### src/rtl/johnson_sequencer_pkg.sv
// Shared types and helpers for the Johnson sequencer.
//   state_t     : 2-bit FSM state encoding
//   DIR_FWD/REV : direction encodings for the dir input
//   is_johnson  : 1 when a code lies on the Johnson ring of width w
package johnson_sequencer_pkg;

  localparam int MAX_W = 8;

  typedef enum logic [1:0] {
    IDLE      = 2'd0,
    RUN       = 2'd1,
    STEP_WAIT = 2'd2,
    DONE      = 2'd3
  } state_t;

  localparam logic DIR_FWD = 1'b0;
  localparam logic DIR_REV = 1'b1;

  // Walk the ring forward from zero and look for a match. Bits above w
  // are masked off, so narrower widths can share the 8-bit datapath.
  function automatic logic is_johnson(input logic [MAX_W-1:0] code,
                                      input int unsigned w);
    logic [MAX_W-1:0] v;
    logic [MAX_W-1:0] mask;
    logic             hit;
    mask = '0;
    for (int i = 0; i < MAX_W; i++) if (i < int'(w)) mask[i] = 1'b1;
    v   = '0;
    hit = 1'b0;
    for (int i = 0; i < 2*MAX_W; i++) begin
      if (i < int'(2*w)) begin
        if (v == (code & mask) && (code & ~mask) == '0) hit = 1'b1;
        v = ((v << 1) | {{(MAX_W-1){1'b0}}, ~v[w-1]}) & mask;
      end
    end
    return hit;
  endfunction

endpackage

### src/rtl/johnson_sequencer_phase_core.sv
// Phase register of the Johnson ring and its next-state logic.
//   clk, reset : clock, async active-low reset (already synchronised)
//   advance    : move one phase in direction dir
//   dir        : DIR_FWD / DIR_REV
//   load       : write load_val (caller guarantees it is a legal code)
//   phase_q    : current phase code
module johnson_phase_core
  import johnson_sequencer_pkg::*;
#(
  parameter int WIDTH = 4
) (
  input  logic             clk,
  input  logic             reset,
  input  logic             advance,
  input  logic             dir,
  input  logic             load,
  input  logic [WIDTH-1:0] load_val,
  output logic [WIDTH-1:0] phase_q
);

  always_ff @(posedge clk or negedge reset) begin
    if (!reset)
      phase_q <= '0;
    else if (load)
      phase_q <= load_val;
    else if (advance) begin
      if (dir == DIR_FWD) phase_q <= {phase_q[WIDTH-2:0], ~phase_q[WIDTH-1]};
      else                phase_q <= {~phase_q[0], phase_q[WIDTH-1:1]};
    end
  end

endmodule

### src/rtl/johnson_sequencer.sv
// Johnson-ring phase sequencer: runs run_len advances either freely
// (one per cycle) or gated by step pulses, with abort, load and a sticky
// illegal-load error flag.
//   clk, reset            : clock, async active-low reset
//   start/stop            : begin / abort a run
//   step_mode, step       : stepped operation and its strobe
//   dir, run_len          : direction and advance count, latched at start
//   load, load_val        : phase preload (IDLE only)
//   clear_err             : clears err
//   phase_q, phase_idx    : phase code and its ring index
//   busy, done, err       : status
module johnson_sequencer
  import johnson_sequencer_pkg::*;
#(
  parameter int WIDTH = 4
) (
  input  logic             clk,
  input  logic             reset,
  input  logic             start,
  input  logic             stop,
  input  logic             step_mode,
  input  logic             step,
  input  logic             dir,
  input  logic [7:0]       run_len,
  input  logic             load,
  input  logic [WIDTH-1:0] load_val,
  input  logic             clear_err,
  output logic [WIDTH-1:0] phase_q,
  output logic [3:0]       phase_idx,
  output logic             busy,
  output logic             done,
  output logic             err
);

  // Assert asynchronously, release two edges after reset rises.
  logic [1:0] rst_pipe;
  logic       rst_n;

  always_ff @(posedge clk or negedge reset) begin
    if (!reset) rst_pipe <= '0;
    else        rst_pipe <= {rst_pipe[0], 1'b1};
  end
  assign rst_n = rst_pipe[1];

  state_t     state;
  logic [7:0] cnt;
  logic       dir_l;
  logic       advance;
  logic       ld;
  logic       ld_legal;
  logic [WIDTH-1:0] ld_val;

  assign ld       = (state == IDLE) && load;
  assign ld_legal = is_johnson(MAX_W'(load_val), WIDTH);
  assign ld_val   = ld_legal ? load_val : '0;

  // stop beats any advance in the same cycle
  assign advance = !stop && ((state == RUN) || (state == STEP_WAIT && step));
  assign busy    = (state == RUN) || (state == STEP_WAIT);

  always_ff @(posedge clk or negedge rst_n) begin
    if (!rst_n) begin
      state <= IDLE;
      cnt   <= '0;
      dir_l <= DIR_FWD;
      done  <= 1'b0;
      err   <= 1'b0;
    end else begin
      // done trails DONE by one edge so the pulse lands N+1 cycles after start
      done <= (state == DONE);

      if (ld && !ld_legal) err <= 1'b1;
      else if (clear_err)  err <= 1'b0;

      case (state)
        IDLE: begin
          if (!load && start && !stop) begin
            cnt   <= run_len;
            dir_l <= dir;
            if (run_len == 8'd0) state <= DONE;
            else if (step_mode)  state <= STEP_WAIT;
            else                 state <= RUN;
          end
        end
        RUN, STEP_WAIT: begin
          if (stop)
            state <= IDLE;
          else if (advance) begin
            cnt <= cnt - 8'd1;
            if (cnt == 8'd1) state <= DONE;
          end
        end
        DONE:    state <= IDLE;
        default: state <= IDLE;
      endcase
    end
  end

  johnson_phase_core #(.WIDTH(WIDTH)) u_core (
    .clk      (clk),
    .reset    (rst_n),
    .advance  (advance),
    .dir      (dir_l),
    .load     (ld),
    .load_val (ld_val),
    .phase_q  (phase_q)
  );

  // Register only ever holds legal codes: below the half-way point the index
  // is the number of ones, past it the ones drain from the bottom.
  logic [3:0] ones;
  always_comb begin
    ones = '0;
    for (int i = 0; i < WIDTH; i++) ones = ones + 4'(phase_q[i]);
    phase_idx = phase_q[WIDTH-1] ? (4'(2*WIDTH) - ones) : ones;
  end

endmodule
### config.mk
export PLATFORM = asap7
export DESIGN_NAME = johnson_sequencer
export DESIGN_NICKNAME = d
export VERILOG_FILES = /design/src/rtl/johnson_sequencer_pkg.sv /design/src/rtl/johnson_sequencer_phase_core.sv /design/src/rtl/johnson_sequencer.sv
export SDC_FILE = /design/constraint.sdc
export NUM_CORES = 1
export LEC_CHECK = 0
export BUFFER_PORTS_ARGS = -buffer_cell BUFx2_ASAP7_75t_R
export CAP_MARGIN = 20
export CORE_MARGIN = 2
export CORE_UTILIZATION = 25
export CORNER = WC
export DETAILED_ROUTE_END_ITERATION = 6
export GPL_ROUTABILITY_DRIVEN = 0
export PLACE_DENSITY = 0.45
export SLEW_MARGIN = 0
export SYNTH_ARGS = -nofsm -noshare
export SYNTH_HDL_FRONTEND = slang
export SYNTH_SLANG_ARGS = --single-unit
export TNS_END_PERCENT = 50
### constraint.sdc
# times in ps, capacitances in fF
create_clock -name clk -period 405 [get_ports clk]
set_input_delay 81 -clock clk [delete_from_list [all_inputs] [get_ports clk]]
set_output_delay 81 -clock clk [all_outputs]
set_load 1 [all_outputs]
-- Word level (Yosys, flattened, before mapping)
Cells that the tools add are included.
Widths: inputs -> output; s select.
- bits in registers: 19
- input bits: 21
- output and inout port bits: 11
- word-level logic and storage cells: 77
- add/sub/neg operators: 5
- equal/unequal tests: 16
- mux-type cells: 26
- bitwise gates (word level): 2
- reductions and logical operators: 21
- operators with widths (kind ; count):
    $mux 8 ; 3
    $mux 4 ; 5
    $eq 4x4->1 const A ; 4
    $logic_not 8->1 ; 2
    $pmux 8 s2 ; 1
    $mux 2 ; 6
    $mux 1 ; 10
    $eq 8x1->1 const B ; 1
    $sub 8x1->8 const B ; 1
    $logic_and 1x1->1 ; 6
    $ne 3x3->1 const B ; 2
    $pmux 2 s3 ; 1
    $reduce_bool 2->1 ; 3
    $add 3x1->4 ; 1
    $eq 1x4->1 const A ; 1
    $eq 2x2->1 const B ; 2
    $eq 2x4->1 const A ; 1
    $eq 3x4->1 const A ; 1
    $ne 2x2->1 const B ; 2
    $reduce_and 4->1 ; 1
    $sub 4x4->4 const A ; 1
    $add 2x1->3 ; 1
    $logic_not 1->1 ; 3
    $reduce_and 3->1 ; 1
    other kinds (8) ; 10

-- Depth between registers and ports, before layout
Gate-level depths: netlist (run 1).
- depth in word-level cells: 12
- mapped depth: 6
- gate-level depth less buffers: 5

-- By module
From an unflattened synthesis (run 1), not the netlist that was laid out.
- cell total of the unflattened synthesis: 157
- area total of the unflattened synthesis: 20.427 um^2
- modules (own cells, without submodules) (module ; times used ; cells each ; area an instance (um^2) ; sequential area each (um^2)):
    johnson_sequencer ; 1 ; 125 ; 16.446 ; 5.686
    johnson_phase_core ; 1 ; 32 ; 3.980 ; 1.516

-- Least setup slack after synthesis (run 1)
OpenSTA, ideal clock, no wires.
- path kind: register -> register
- start: reg state[1]
- end: reg cnt[3]
- library setup time: 34.2 ps
- arrival: 351.6 ps
- data required time: 370.8 ps
- slack: 19.2 ps
- cell stages (with the launch flop): 7
- buffers on the path: 1
- period minus slack after synthesis: 385.8 ps
- cells stage by stage: DFFASRHQNx1 > INVx2 > AND3x1 > OA21x2 > OR2x2 > BUFx3 > AO22x2
- longest elaborated chain between the ends: 6
- elaborated cells between the ends (all ways): 13
- classes of those cells: eq/ne (5); mux (1); reduce/logical (7)
- RTL lines (item ; RTL line ; text):
    start, declared ; johnson_sequencer.sv:45 ; state_t state;
    start signal, assigned ; johnson_sequencer.sv:63 ; state <= IDLE;
    start signal, assigned ; johnson_sequencer.sv:80 ; if (run_len == 8'd0) state <= DONE;
    start signal, assigned ; johnson_sequencer.sv:81 ; else if (step_mode) state <= STEP_WAIT;
    $eq 2x2->1 ; johnson_sequencer.sv:58, johnson_sequencer.sv:75 ;
    $logic_and 1x1->1 ; johnson_sequencer.sv:58 ; assign advance = !stop && ((state == RUN) || (state == STEP_WAIT && step));
    $logic_or 1x1->1 ; johnson_sequencer.sv:58 ;
    $logic_and 1x1->1 ; johnson_sequencer.sv:58 ;
    $ne 2x2->1 (no line) ; -- ;
    $reduce_and 4->1 (no line) ; -- ;
    end signal, assigned ; johnson_sequencer.sv:78 ; cnt <= run_len;
    end signal, assigned ; johnson_sequencer.sv:89 ; cnt <= cnt - 8'd1;
    end, declared ; johnson_sequencer.sv:46 ; logic [7:0] cnt;
Parallel ways exist; a longest one is shown, timed or not.
A chain may end at the register's enable or synchronous reset.

-- Worst setup path after layout (run 1)
- start: reg u_core.phase_q[2]
- end: out phase_idx[0]
- longest elaborated chain between the ends: 4
- RTL lines (item ; RTL line ; text):
    start, declared ; johnson_sequencer_phase_core.sv:18 ; output logic [WIDTH-1:0] phase_q
    start signal, assigned ; johnson_sequencer_phase_core.sv:25 ; phase_q <= load_val;
    start signal, assigned ; johnson_sequencer_phase_core.sv:27 ; if (dir == DIR_FWD) phase_q <= {phase_q[WIDTH-2:0], ~phase_q[WIDTH-1]};
    start signal, assigned ; johnson_sequencer_phase_core.sv:28 ; else phase_q <= {~phase_q[0], phase_q[WIDTH-1:1]};
    $add 2x1->3 (*) ; johnson_sequencer.sv:114 ; for (int i = 0; i < WIDTH; i++) ones = ones + 4'(phase_q[i]);
    $add 3x1->4 (*) ; johnson_sequencer.sv:114 ;
    $sub 4x4->4 ; johnson_sequencer.sv:115 ; phase_idx = phase_q[WIDTH-1] ? (4'(2*WIDTH) - ones) : ones;
    $mux 4 (*) ; johnson_sequencer.sv:115 ;
    end, declared ; johnson_sequencer.sv:29 ; output logic [3:0] phase_idx,
Every way passes the cells marked *; elsewhere a longest branch is shown, timed or not.

==> results.toml, run 1 <==
[drt]
highest_layer = "M5"
wl_m4_um = 31
wl_m2_um = 173
vias_per_cell = 5.540
drt_wl_total_um = 443
wl_per_cell_um = 1.544
dr.pass1.iters = 2
ant_nets = 0
drt_iter0_markers = 25
num_vias = 1590
wl_m3_um = 206
drcViolationCount = 0

[layout]
layout.nets = 245
area_growth_pct = 33.29
layout-drive-gt1-share = 0.4170
antenna_cells = 0

[worst_setup_path]
worst-path-stages = 3
critPathSlowestCell = "DFFASRHQNx1"
cpPeakStageDelay_ps = 118
cp_top_family = "flip-flops"
r2r_cells = 7
worstReg2RegStart = "state[1]"
crit_path_start_kind = "register"
crit_chain = "XOR2x2 -> XNOR2x2 -> BUFx3"
critical_path_class = "reg -> out"
critPathBufInv = 1
end_kind = "output port"
cp.required_ps = 324
arrival_ps = 326
startpoint = "u_core.phase_q[2]"
critPathMaxFanout = 4

[pwr]
p_sw_w = 0.0001148
total_leakage_power_nw = 254.0
pwr-share-clk = 0.072
switching_share = 0.3924
p_per_area_nw_per_um2 = 10970
intPower_w = 0.0001775
power_frac_seq = 0.283
irDropWorstVdd_mv = 2.768
fin_total_pwr_w = 0.0002926
comb_power_share = 0.645

[synthesis]
synth_common_cells = "24 x INVx1, 19 x DFFASRHQNx1, 14 x AO21x1"
syn_inst = 151
yosys.area_share.adder = 0.006555
yosysMostFrequentCell = "INVx1"
synth_xor_area_frac = 0.04079
yosysWarnings = 1
synth.largest_area_cell = "DFFASRHQNx1"
synth-seq-area-share = 0.3598
synth_compound_area_frac = 0.3190
avgSynthCellArea_um2 = 0.1326
synth_flop_cell = "DFFASRHQNx1"
yosys.area.top_type_share = 0.3598
ys_top_cells_by_area = "DFFASRHQNx1 36%, OAI22x1 6.6%, AO21x1 6.1%"
ys_ff_latch = 19
synthArstFlopShare = 1.000
synthDistinctLibCells = 34
synthSimpleGateAreaFrac = 0.1653
synth_area_um2 = 20.02
synth_comb_area_leader = "compound AO/OA/AOI/OAI gates"

[cts]
htree_num_levels = 1
cts_buffer_depth = 2
clock_sinks = 19
clock_latency_ps = 67
numCtsBuffers = 3
path_clk_slew_ps = 51
root_buffer = "BUFx2"
cts_tree = "done"

[sta]
fin_setup_tns_ps = -1.759
fmax_ghz = 2.458
period_minus_slack_ps = 406.8
hold_viol_final = 0
finalCritPeriodShare = 1.004
rsz0062_at_grt = "true"
tightestPinTransition_ps = 227.0
setup_viol = 1
fin_ws_ps = -1.759
skew_ps = 5.532
slew_headroom = 0.2906
maxSlewViolCount = 0

[outcome]
violations = "negative setup slack"
status = "finished, violations left"

[floorplan]
fp.dieArea_um2 = 167.7
core_um2 = 76.52
ios = 32
die-width_um = 12.95
die_h_um = 12.95
initial_utilization = 0.2616
row_count = 32

[place]
portBuffers = 30
hpwl_um = 369.4

[global_routing]
grt_pass1_vias = 1497
gr-total-overflow = 0
grt_max_degree = 18
grt.total_usage = 0.03248
grt_pass1_wl_um = 705

[worst_hold_path]
hold_path_class = "in -> async"

[run]
drv_cap = 0
## worst register-to-register path: stages (launching register included)
cell and delay (ps):
DFFASRHQNx1 116, BUFx6f 41, INVx2 12, AND3x1 42, OA21x2 61, BUFx3 51, OAI22x1 23, AOI22x1 24
## final cells by class
class / instances / area [µm²]
Sequential cell: 19 / 7.203
Inverter: 26 / 1.239
Clock buffer: 4 / 0.2916
Tie cell: 21 / 0.9185
Timing Repair Buffer: 58 / 4.432
Fill cell: 420 / 49.83
Tap cell: 64 / 1.866
Multi-Input combinational cell: 95 / 10.73
## final timing paths
check                          endpoint  slack, ps
setup / recovery           phase_idx[0]         -2
hold / removal              rst_pipe[0]         14
setup reg to reg                 cnt[4]         13
hold reg to reg             rst_pipe[1]         67
max in group asynchronous        cnt[4]        229
min in group clk                    err         14
## power by group through the flow
stage	clock network, W	logic, W	registers [W]
floorplan	0	0.000129	0.0000857
global placement	0	0.000168	0.0000880
detailed placement	0	0.000167	0.0000879
CTS	0.0000220	0.000173	0.0000855
global route	0.0000231	0.000199	0.0000849
finish	0.0000210	0.000189	0.0000829
## flip-flops by register name (all words and copies together) (netlist names)
register        flops
done                1
u_core.phase_q      4
dir_l               1
state               2
rst_pipe            2
err                 1
cnt                 8
## per-stage QoR
step / setup slack, ps / std cells / hold WS (ps) / util / cell area, µm²
after detailed placement: 10.39 / 270 / 68.27 / 0.3295 / 25.21
final: -1.759 / 287 / 13.87 / 0.3487 / 26.68
after global placement: 12.17 / 270 / 67.73 / 0.3295 / 25.21
after global routing: -16.24 / 287 / 8.296 / 0.3487 / 26.68
after CTS: -15.62 / 277 / 10.43 / 0.3365 / 25.75
after floorplan: 19.20 / 170 / 52.75 / - / 20.85
## cells by family (layout without fill, tap and decap cells)
logic type | Yosys count | after routing
adders and majority gates | 1 | 1
and+or+nand+nor | 36 | 36
xor gates and xnor gates | 5 | 5
DFF | 19 | 19
other | 2 | 21
buffers and inverters | 35 | 88
AOI/OAI and AO/OA | 53 | 53
## per-layer routing
layer	vias up	global-route usage
M7	-	0
M2	857	0.06997
M6	0	0
M4	22	0.01047
M5	0	0.01609
M1	644	-
M3	67	0.06244
## cell usage in the layout, fill, tap and decap left out, types with 4 or more instances in the layout
cell type and n:
AND2x2 8, AND3x1 5, AO21x1 14, AOI21x1 7
BUFx2 56, BUFx3 4, DFFASRHQNx1 19, INVx1 23
NAND2x1 4, NOR2x1 5, OA211x2 5, OAI21x1 4
OAI22x1 9, OR3x1 4, TIEHIx1 20
## what timing repair did
action                     CTS  global route
pin swaps                    2             3
hold endpoints to repair     2             0
cloned                       0             0
resized for setup            2             4
hold buffers                 1             0
setup endpoints to repair    3             9
setup buffers                2            10
(Power assumes the default switching activity.)
==> inputs of run 2 (changes only) <==
--- a/config.mk
+++ b/config.mk
@@ -5,7 +5,7 @@
 export SDC_FILE = /design/constraint.sdc
 export NUM_CORES = 1
 export LEC_CHECK = 0
-export BUFFER_PORTS_ARGS = -buffer_cell BUFx2_ASAP7_75t_R
+export BUFFER_PORTS_ARGS = -buffer_cell BUFx4_ASAP7_75t_R
 export CAP_MARGIN = 20
 export CORE_MARGIN = 2
 export CORE_UTILIZATION = 25
==> results.toml, run 2 (synthesized netlist as in run 1, its figures left out) <==
[global_routing]
grt_max_degree = 18
grt.total_usage = 0.03405
grt_pass1_vias = 1574
grt_pass1_wl_um = 741
gr-total-overflow = 0

[cts]
root_buffer = "BUFx2"
cts_buffer_depth = 2
clock_sinks = 19
path_clk_slew_ps = 52
htree_num_levels = 1
cts_tree = "done"
clock_latency_ps = 68
numCtsBuffers = 3

[pwr]
fin_total_pwr_w = 0.0003065
total_leakage_power_nw = 275.1
power_frac_seq = 0.270
p_per_area_nw_per_um2 = 11140
comb_power_share = 0.660
p_sw_w = 0.0001171
pwr-share-clk = 0.070
intPower_w = 0.0001891
switching_share = 0.3820
irDropWorstVdd_mv = 3.172

[sta]
fmax_ghz = 2.444
rsz0062_at_grt = "true"
skew_ps = 5.564
slew_headroom = 0.2648
tightestPinTransition_ps = 235.3
finalCritPeriodShare = 1.010
period_minus_slack_ps = 409.2
hold_viol_final = 0
fin_ws_ps = -4.205
maxSlewViolCount = 0
fin_setup_tns_ps = -4.205
setup_viol = 1

[worst_setup_path]
r2r_cells = 5
worstReg2RegStart = "state[0]"
crit_path_start_kind = "register"
critical_path_class = "reg -> out"
critPathMaxFanout = 4
cp.required_ps = 324
r2r-end = "cnt[3]"
r2r_slack_ps = 13
end_kind = "output port"
startpoint = "u_core.phase_q[1]"
arrival_ps = 328

[floorplan]
ios = 32
fp.dieArea_um2 = 167.7
core_um2 = 76.52
row_count = 32
initial_utilization = 0.2616
die_h_um = 12.95
die-width_um = 12.95

[drt]
wl_m3_um = 213
ant_nets = 0
drt_iter0_markers = 19
drt_wl_total_um = 453
dr.pass1.iters = 2
vias_per_cell = 5.620
wl_m2_um = 169
wl_per_cell_um = 1.578
wl_m4_um = 34
drcViolationCount = 0
num_vias = 1613

[layout]
antenna_cells = 0
largest_reg_flops = 8
layout.nets = 245
largest_registers = "cnt: 8 flops, u_core.phase_q: 4 flops"
final_cell_mix = "28 x BUFx2, 27 x BUFx4, 23 x INVx1, 20 x TIEHIx1, 19 x DFFASRHQNx1"
regMostFlops = "cnt"
layout-drive-gt1-share = 0.4170
area_growth_pct = 37.44
layout.cells.most_common = "BUFx2"

[worst_hold_path]
hold_path_class = "in -> async"

[outcome]
violations = "negative setup slack"
status = "finished, violations left"

[place]
hpwl_um = 372
portBuffers = 30

[run]
drv_cap = 0
==> run 2: changes by cell type in the layout (fill, tap and decap cells not counted) <==
cell    change
BUFx4      +27
BUFx2      -28
BUFx4f      +2
BUFx6f      +1
OR2x6       -1
OR2x2       +1
BUFx3       -2
==> run 2: through the flow <==
step,instances,setup slack (ps),utilization,cell area [µm²],hold slack (ps)
finish,287,-4.205,0.3596,27.51,18.73
global route,287,-16.99,0.3596,27.51,13.26
CTS,281,-8.070,0.3535,27.05,16.76
detailed placement,271,13.95,0.3428,26.23,68.86
global placement,271,12.15,0.3428,26.23,68.02
floorplan,170,19.20,-,20.85,52.75
==> run 2: power groups by stage <==
stage          registers, W  clock network (W)  logic [W]
6_report          0.0000829          0.0000214   0.000202
3_3_place_gp      0.0000876                  0   0.000182
2_1_floorplan     0.0000857                  0   0.000129
5_1_grt           0.0000848          0.0000235   0.000213
4_1_cts           0.0000831          0.0000220   0.000195
3_5_place_dp      0.0000872                  0   0.000181
==> run 2: worst max path at each step <==
stage          slack, ps           end  cells past startpoint
6_report              -4  phase_idx[0]                      3
5_1_grt              -17  phase_idx[0]                      3
4_1_cts               -8  phase_idx[0]                      3
3_5_place_dp          14        cnt[7]                      5
3_3_place_gp          12        cnt[7]                      5
2_1_floorplan         19        cnt[3]                      6
==> run 2: area by class of cell <==
type,count,area (µm²)
fill,423,49.00
timing repair buffer,58,5.351
tie,21,0.9185
clock buffer,4,0.2916
inverter,26,1.239
tap,64,1.866
sequential,19,7.203
multi-input combinational,95,10.64
==> run 2: what timing repair did <==
item,CTS,global route
setup buffers,5,6
gates resized for setup,4,2
pin swaps,3,2
hold endpoints to repair,2,0
endpoints found under the setup margin,3,5
hold buffers,1,0
==> run 2: critical path: stages (launching register included) <==
cell,delay (ps)
DFFASRHQNx1,119
XOR2x2,61
XNOR2x2,54
BUFx6f,26
==> run 2: metal layers <==
metal / track usage / vias up / share of wire
M1: - / 644 / -
M2: 0.07073 / 877 / 0.37
M3: 0.06662 / 68 / 0.47
M4: 0.01166 / 24 / 0.075
M5: 0.01755 / 0 / 0.077
M6: 0 / 0 / 0
M7: 0 / - / 0
==> inputs of run 3 (changes only) <==
--- a/config.mk
+++ b/config.mk
@@ -12,7 +12,7 @@
 export CORNER = WC
 export DETAILED_ROUTE_END_ITERATION = 6
 export GPL_ROUTABILITY_DRIVEN = 0
-export PLACE_DENSITY = 0.45
+export PLACE_DENSITY_LB_ADDON = 0.1
 export SLEW_MARGIN = 0
 export SYNTH_ARGS = -nofsm -noshare
 export SYNTH_HDL_FRONTEND = slang
==> results.toml, run 3 (synthesized netlist as in run 1, its figures left out) <==
[cts]
numCtsBuffers = 3
cts_buffer_depth = 2
root_buffer = "BUFx2"
clock_sinks = 19
htree_num_levels = 1
clock_latency_ps = 68
cts_tree = "done"
path_clk_slew_ps = 53

[drt]
drt_iter0_markers = 55
wl_m4_um = 27
dr.pass1.iters = 3
wl_m2_um = 176
drt_wl_total_um = 482
num_vias = 1627
vias_per_cell = 5.729
wl_m3_um = 248
ant_nets = 0
wl_per_cell_um = 1.697
drcViolationCount = 0

[layout]
regMostFlops = "cnt"
n_fill_cell = 419
final_cell_mix = "28 x BUFx4, 23 x INVx1, 21 x BUFx2, 20 x TIEHIx1, 19 x DFFASRHQNx1"
layout.nets = 242
fin_util = 0.3584
largest_reg_flops = 8
layout.cells.most_common = "BUFx4"
largest_registers = "cnt: 8 flops, u_core.phase_q: 4 flops"
antenna_cells = 0
layout-drive-gt1-share = 0.4091
area_growth_pct = 37.00

[worst_setup_path]
cp.required_ps = 324
cpPeakStageDelay_ps = 120
critical_path_class = "reg -> out"
r2r_cells = 6
crit_chain = "XOR2x2 -> XNOR2x2 -> BUFx6f"
critPathSlowestCell = "DFFASRHQNx1"
crit_path_start_kind = "register"
critPathMaxFanout = 4
end_kind = "output port"
arrival_ps = 330

[pwr]
p_sw_w = 0.0001182
irDropWorstVdd_mv = 1.805
power_frac_seq = 0.272
switching_share = 0.3855
comb_power_share = 0.657
pwr-share-clk = 0.071
p_per_area_nw_per_um2 = 11180
intPower_w = 0.0001881
total_leakage_power_nw = 278.3

[sta]
skew_ps = 5.948
tightestPinTransition_ps = 236.4
fin_ws_ps = -5.779
maxSlewViolCount = 0
rsz0062_at_grt = "true"
period_minus_slack_ps = 410.8
slew_headroom = 0.2614
hold_viol_final = 0
finalCritPeriodShare = 1.014
setup_viol = 1
fmax_ghz = 2.434

[floorplan]
row_count = 32
ios = 32
die_h_um = 12.95
core_um2 = 76.52
initial_utilization = 0.2616
fp.dieArea_um2 = 167.7
die-width_um = 12.95

[global_routing]
grt_pass1_wl_um = 772
grt.total_usage = 0.03566
grt_max_degree = 18
gr-total-overflow = 0
grt_pass1_vias = 1577

[run]
drv_cap = 0

[outcome]
violations = "negative setup slack"
status = "finished, violations left"

[place]
place_ws_ps = 4.778
portBuffers = 30
hpwl_um = 386.9

[worst_hold_path]
hold_path_class = "in -> async"
run 3: changes by cell type in the layout (fill, tap and decap cells not counted), sizes merged:
cell  delta
BUF      -3
run 3: worst max-delay path: cells and delay by family, from the launching register on:
family / cells / cell delay [ps]
buffers and inverters: 1 / 26
flip-flops: 1 / 120
XOR/XNOR: 2 / 115
run 3: worst paths after layout:
check | startpoint | endpoint | slack (ps)
hold / removal | reset | rst_pipe[1] | 19
hold reg to reg | rst_pipe[0] | rst_pipe[1] | 69
max in group asynchronous | rst_pipe[1] | cnt[3] | 225
setup / recovery | u_core.phase_q[2] | phase_idx[0] | -6
setup reg to reg | state[0] | cnt[0] | 16
min in group clk | clear_err | err | 20
run 3: per-layer routing:
metal,track usage,vias to the layer above,part of all wire
M7,0,-,0
M5,0.01292,0,0.060
M1,-,638,-
M4,0.01523,30,0.056
M2,0.06922,888,0.37
M6,0,0,0
M3,0.07569,71,0.51
run 3: cell type report:
cell class	instances	area [µm²]	area share
clock buffers	4	0.2916	0.01063
repair buffers	55	5.176	0.1887
flip-flops and latches	19	7.203	0.2626
inverters	26	1.239	0.04519
well taps	64	1.866	0.06805
multi-input cells	95	10.73	0.3913
tie cells	21	0.9185	0.03349
run 3: timing repair:
item / CTS / global route
endpoints found under the setup margin: 7 / 8
hold buffers: 1 / 0
setup buffers: 7 / 3
gates resized for setup: 6 / 3
pin swaps: 5 / 2
endpoints found under the hold margin: 2 / 0
run 3: metrics by stage:
step	cell area [µm²]	total power, W	setup TNS [ps]	instances	hold slack (ps)
6_report	27.43	0.0003066	-5.779	284	18.66
5_1_grt	27.43	0.0003218	-24.22	284	12.05
4_1_cts	27.06	0.0003060	-12.06	281	15.65
3_5_place_dp	26.03	0.0002684	0	269	70.97
3_3_place_gp	26.03	0.0002678	0	269	69.01
2_1_floorplan	20.85	0.0002150	0	170	52.75
run 3: power by group through the flow:
| stage | sequential [W] | clock [W] | combinational, W |
|---|---|---|---|
| floorplan | 0.0000857 | 0 | 0.000129 |
| global placement | 0.0000874 | 0 | 0.000180 |
| detailed placement | 0.0000877 | 0 | 0.000181 |
| CTS | 0.0000845 | 0.0000227 | 0.000199 |
| global route | 0.0000856 | 0.0000241 | 0.000212 |
| finish | 0.0000835 | 0.0000216 | 0.000201 |
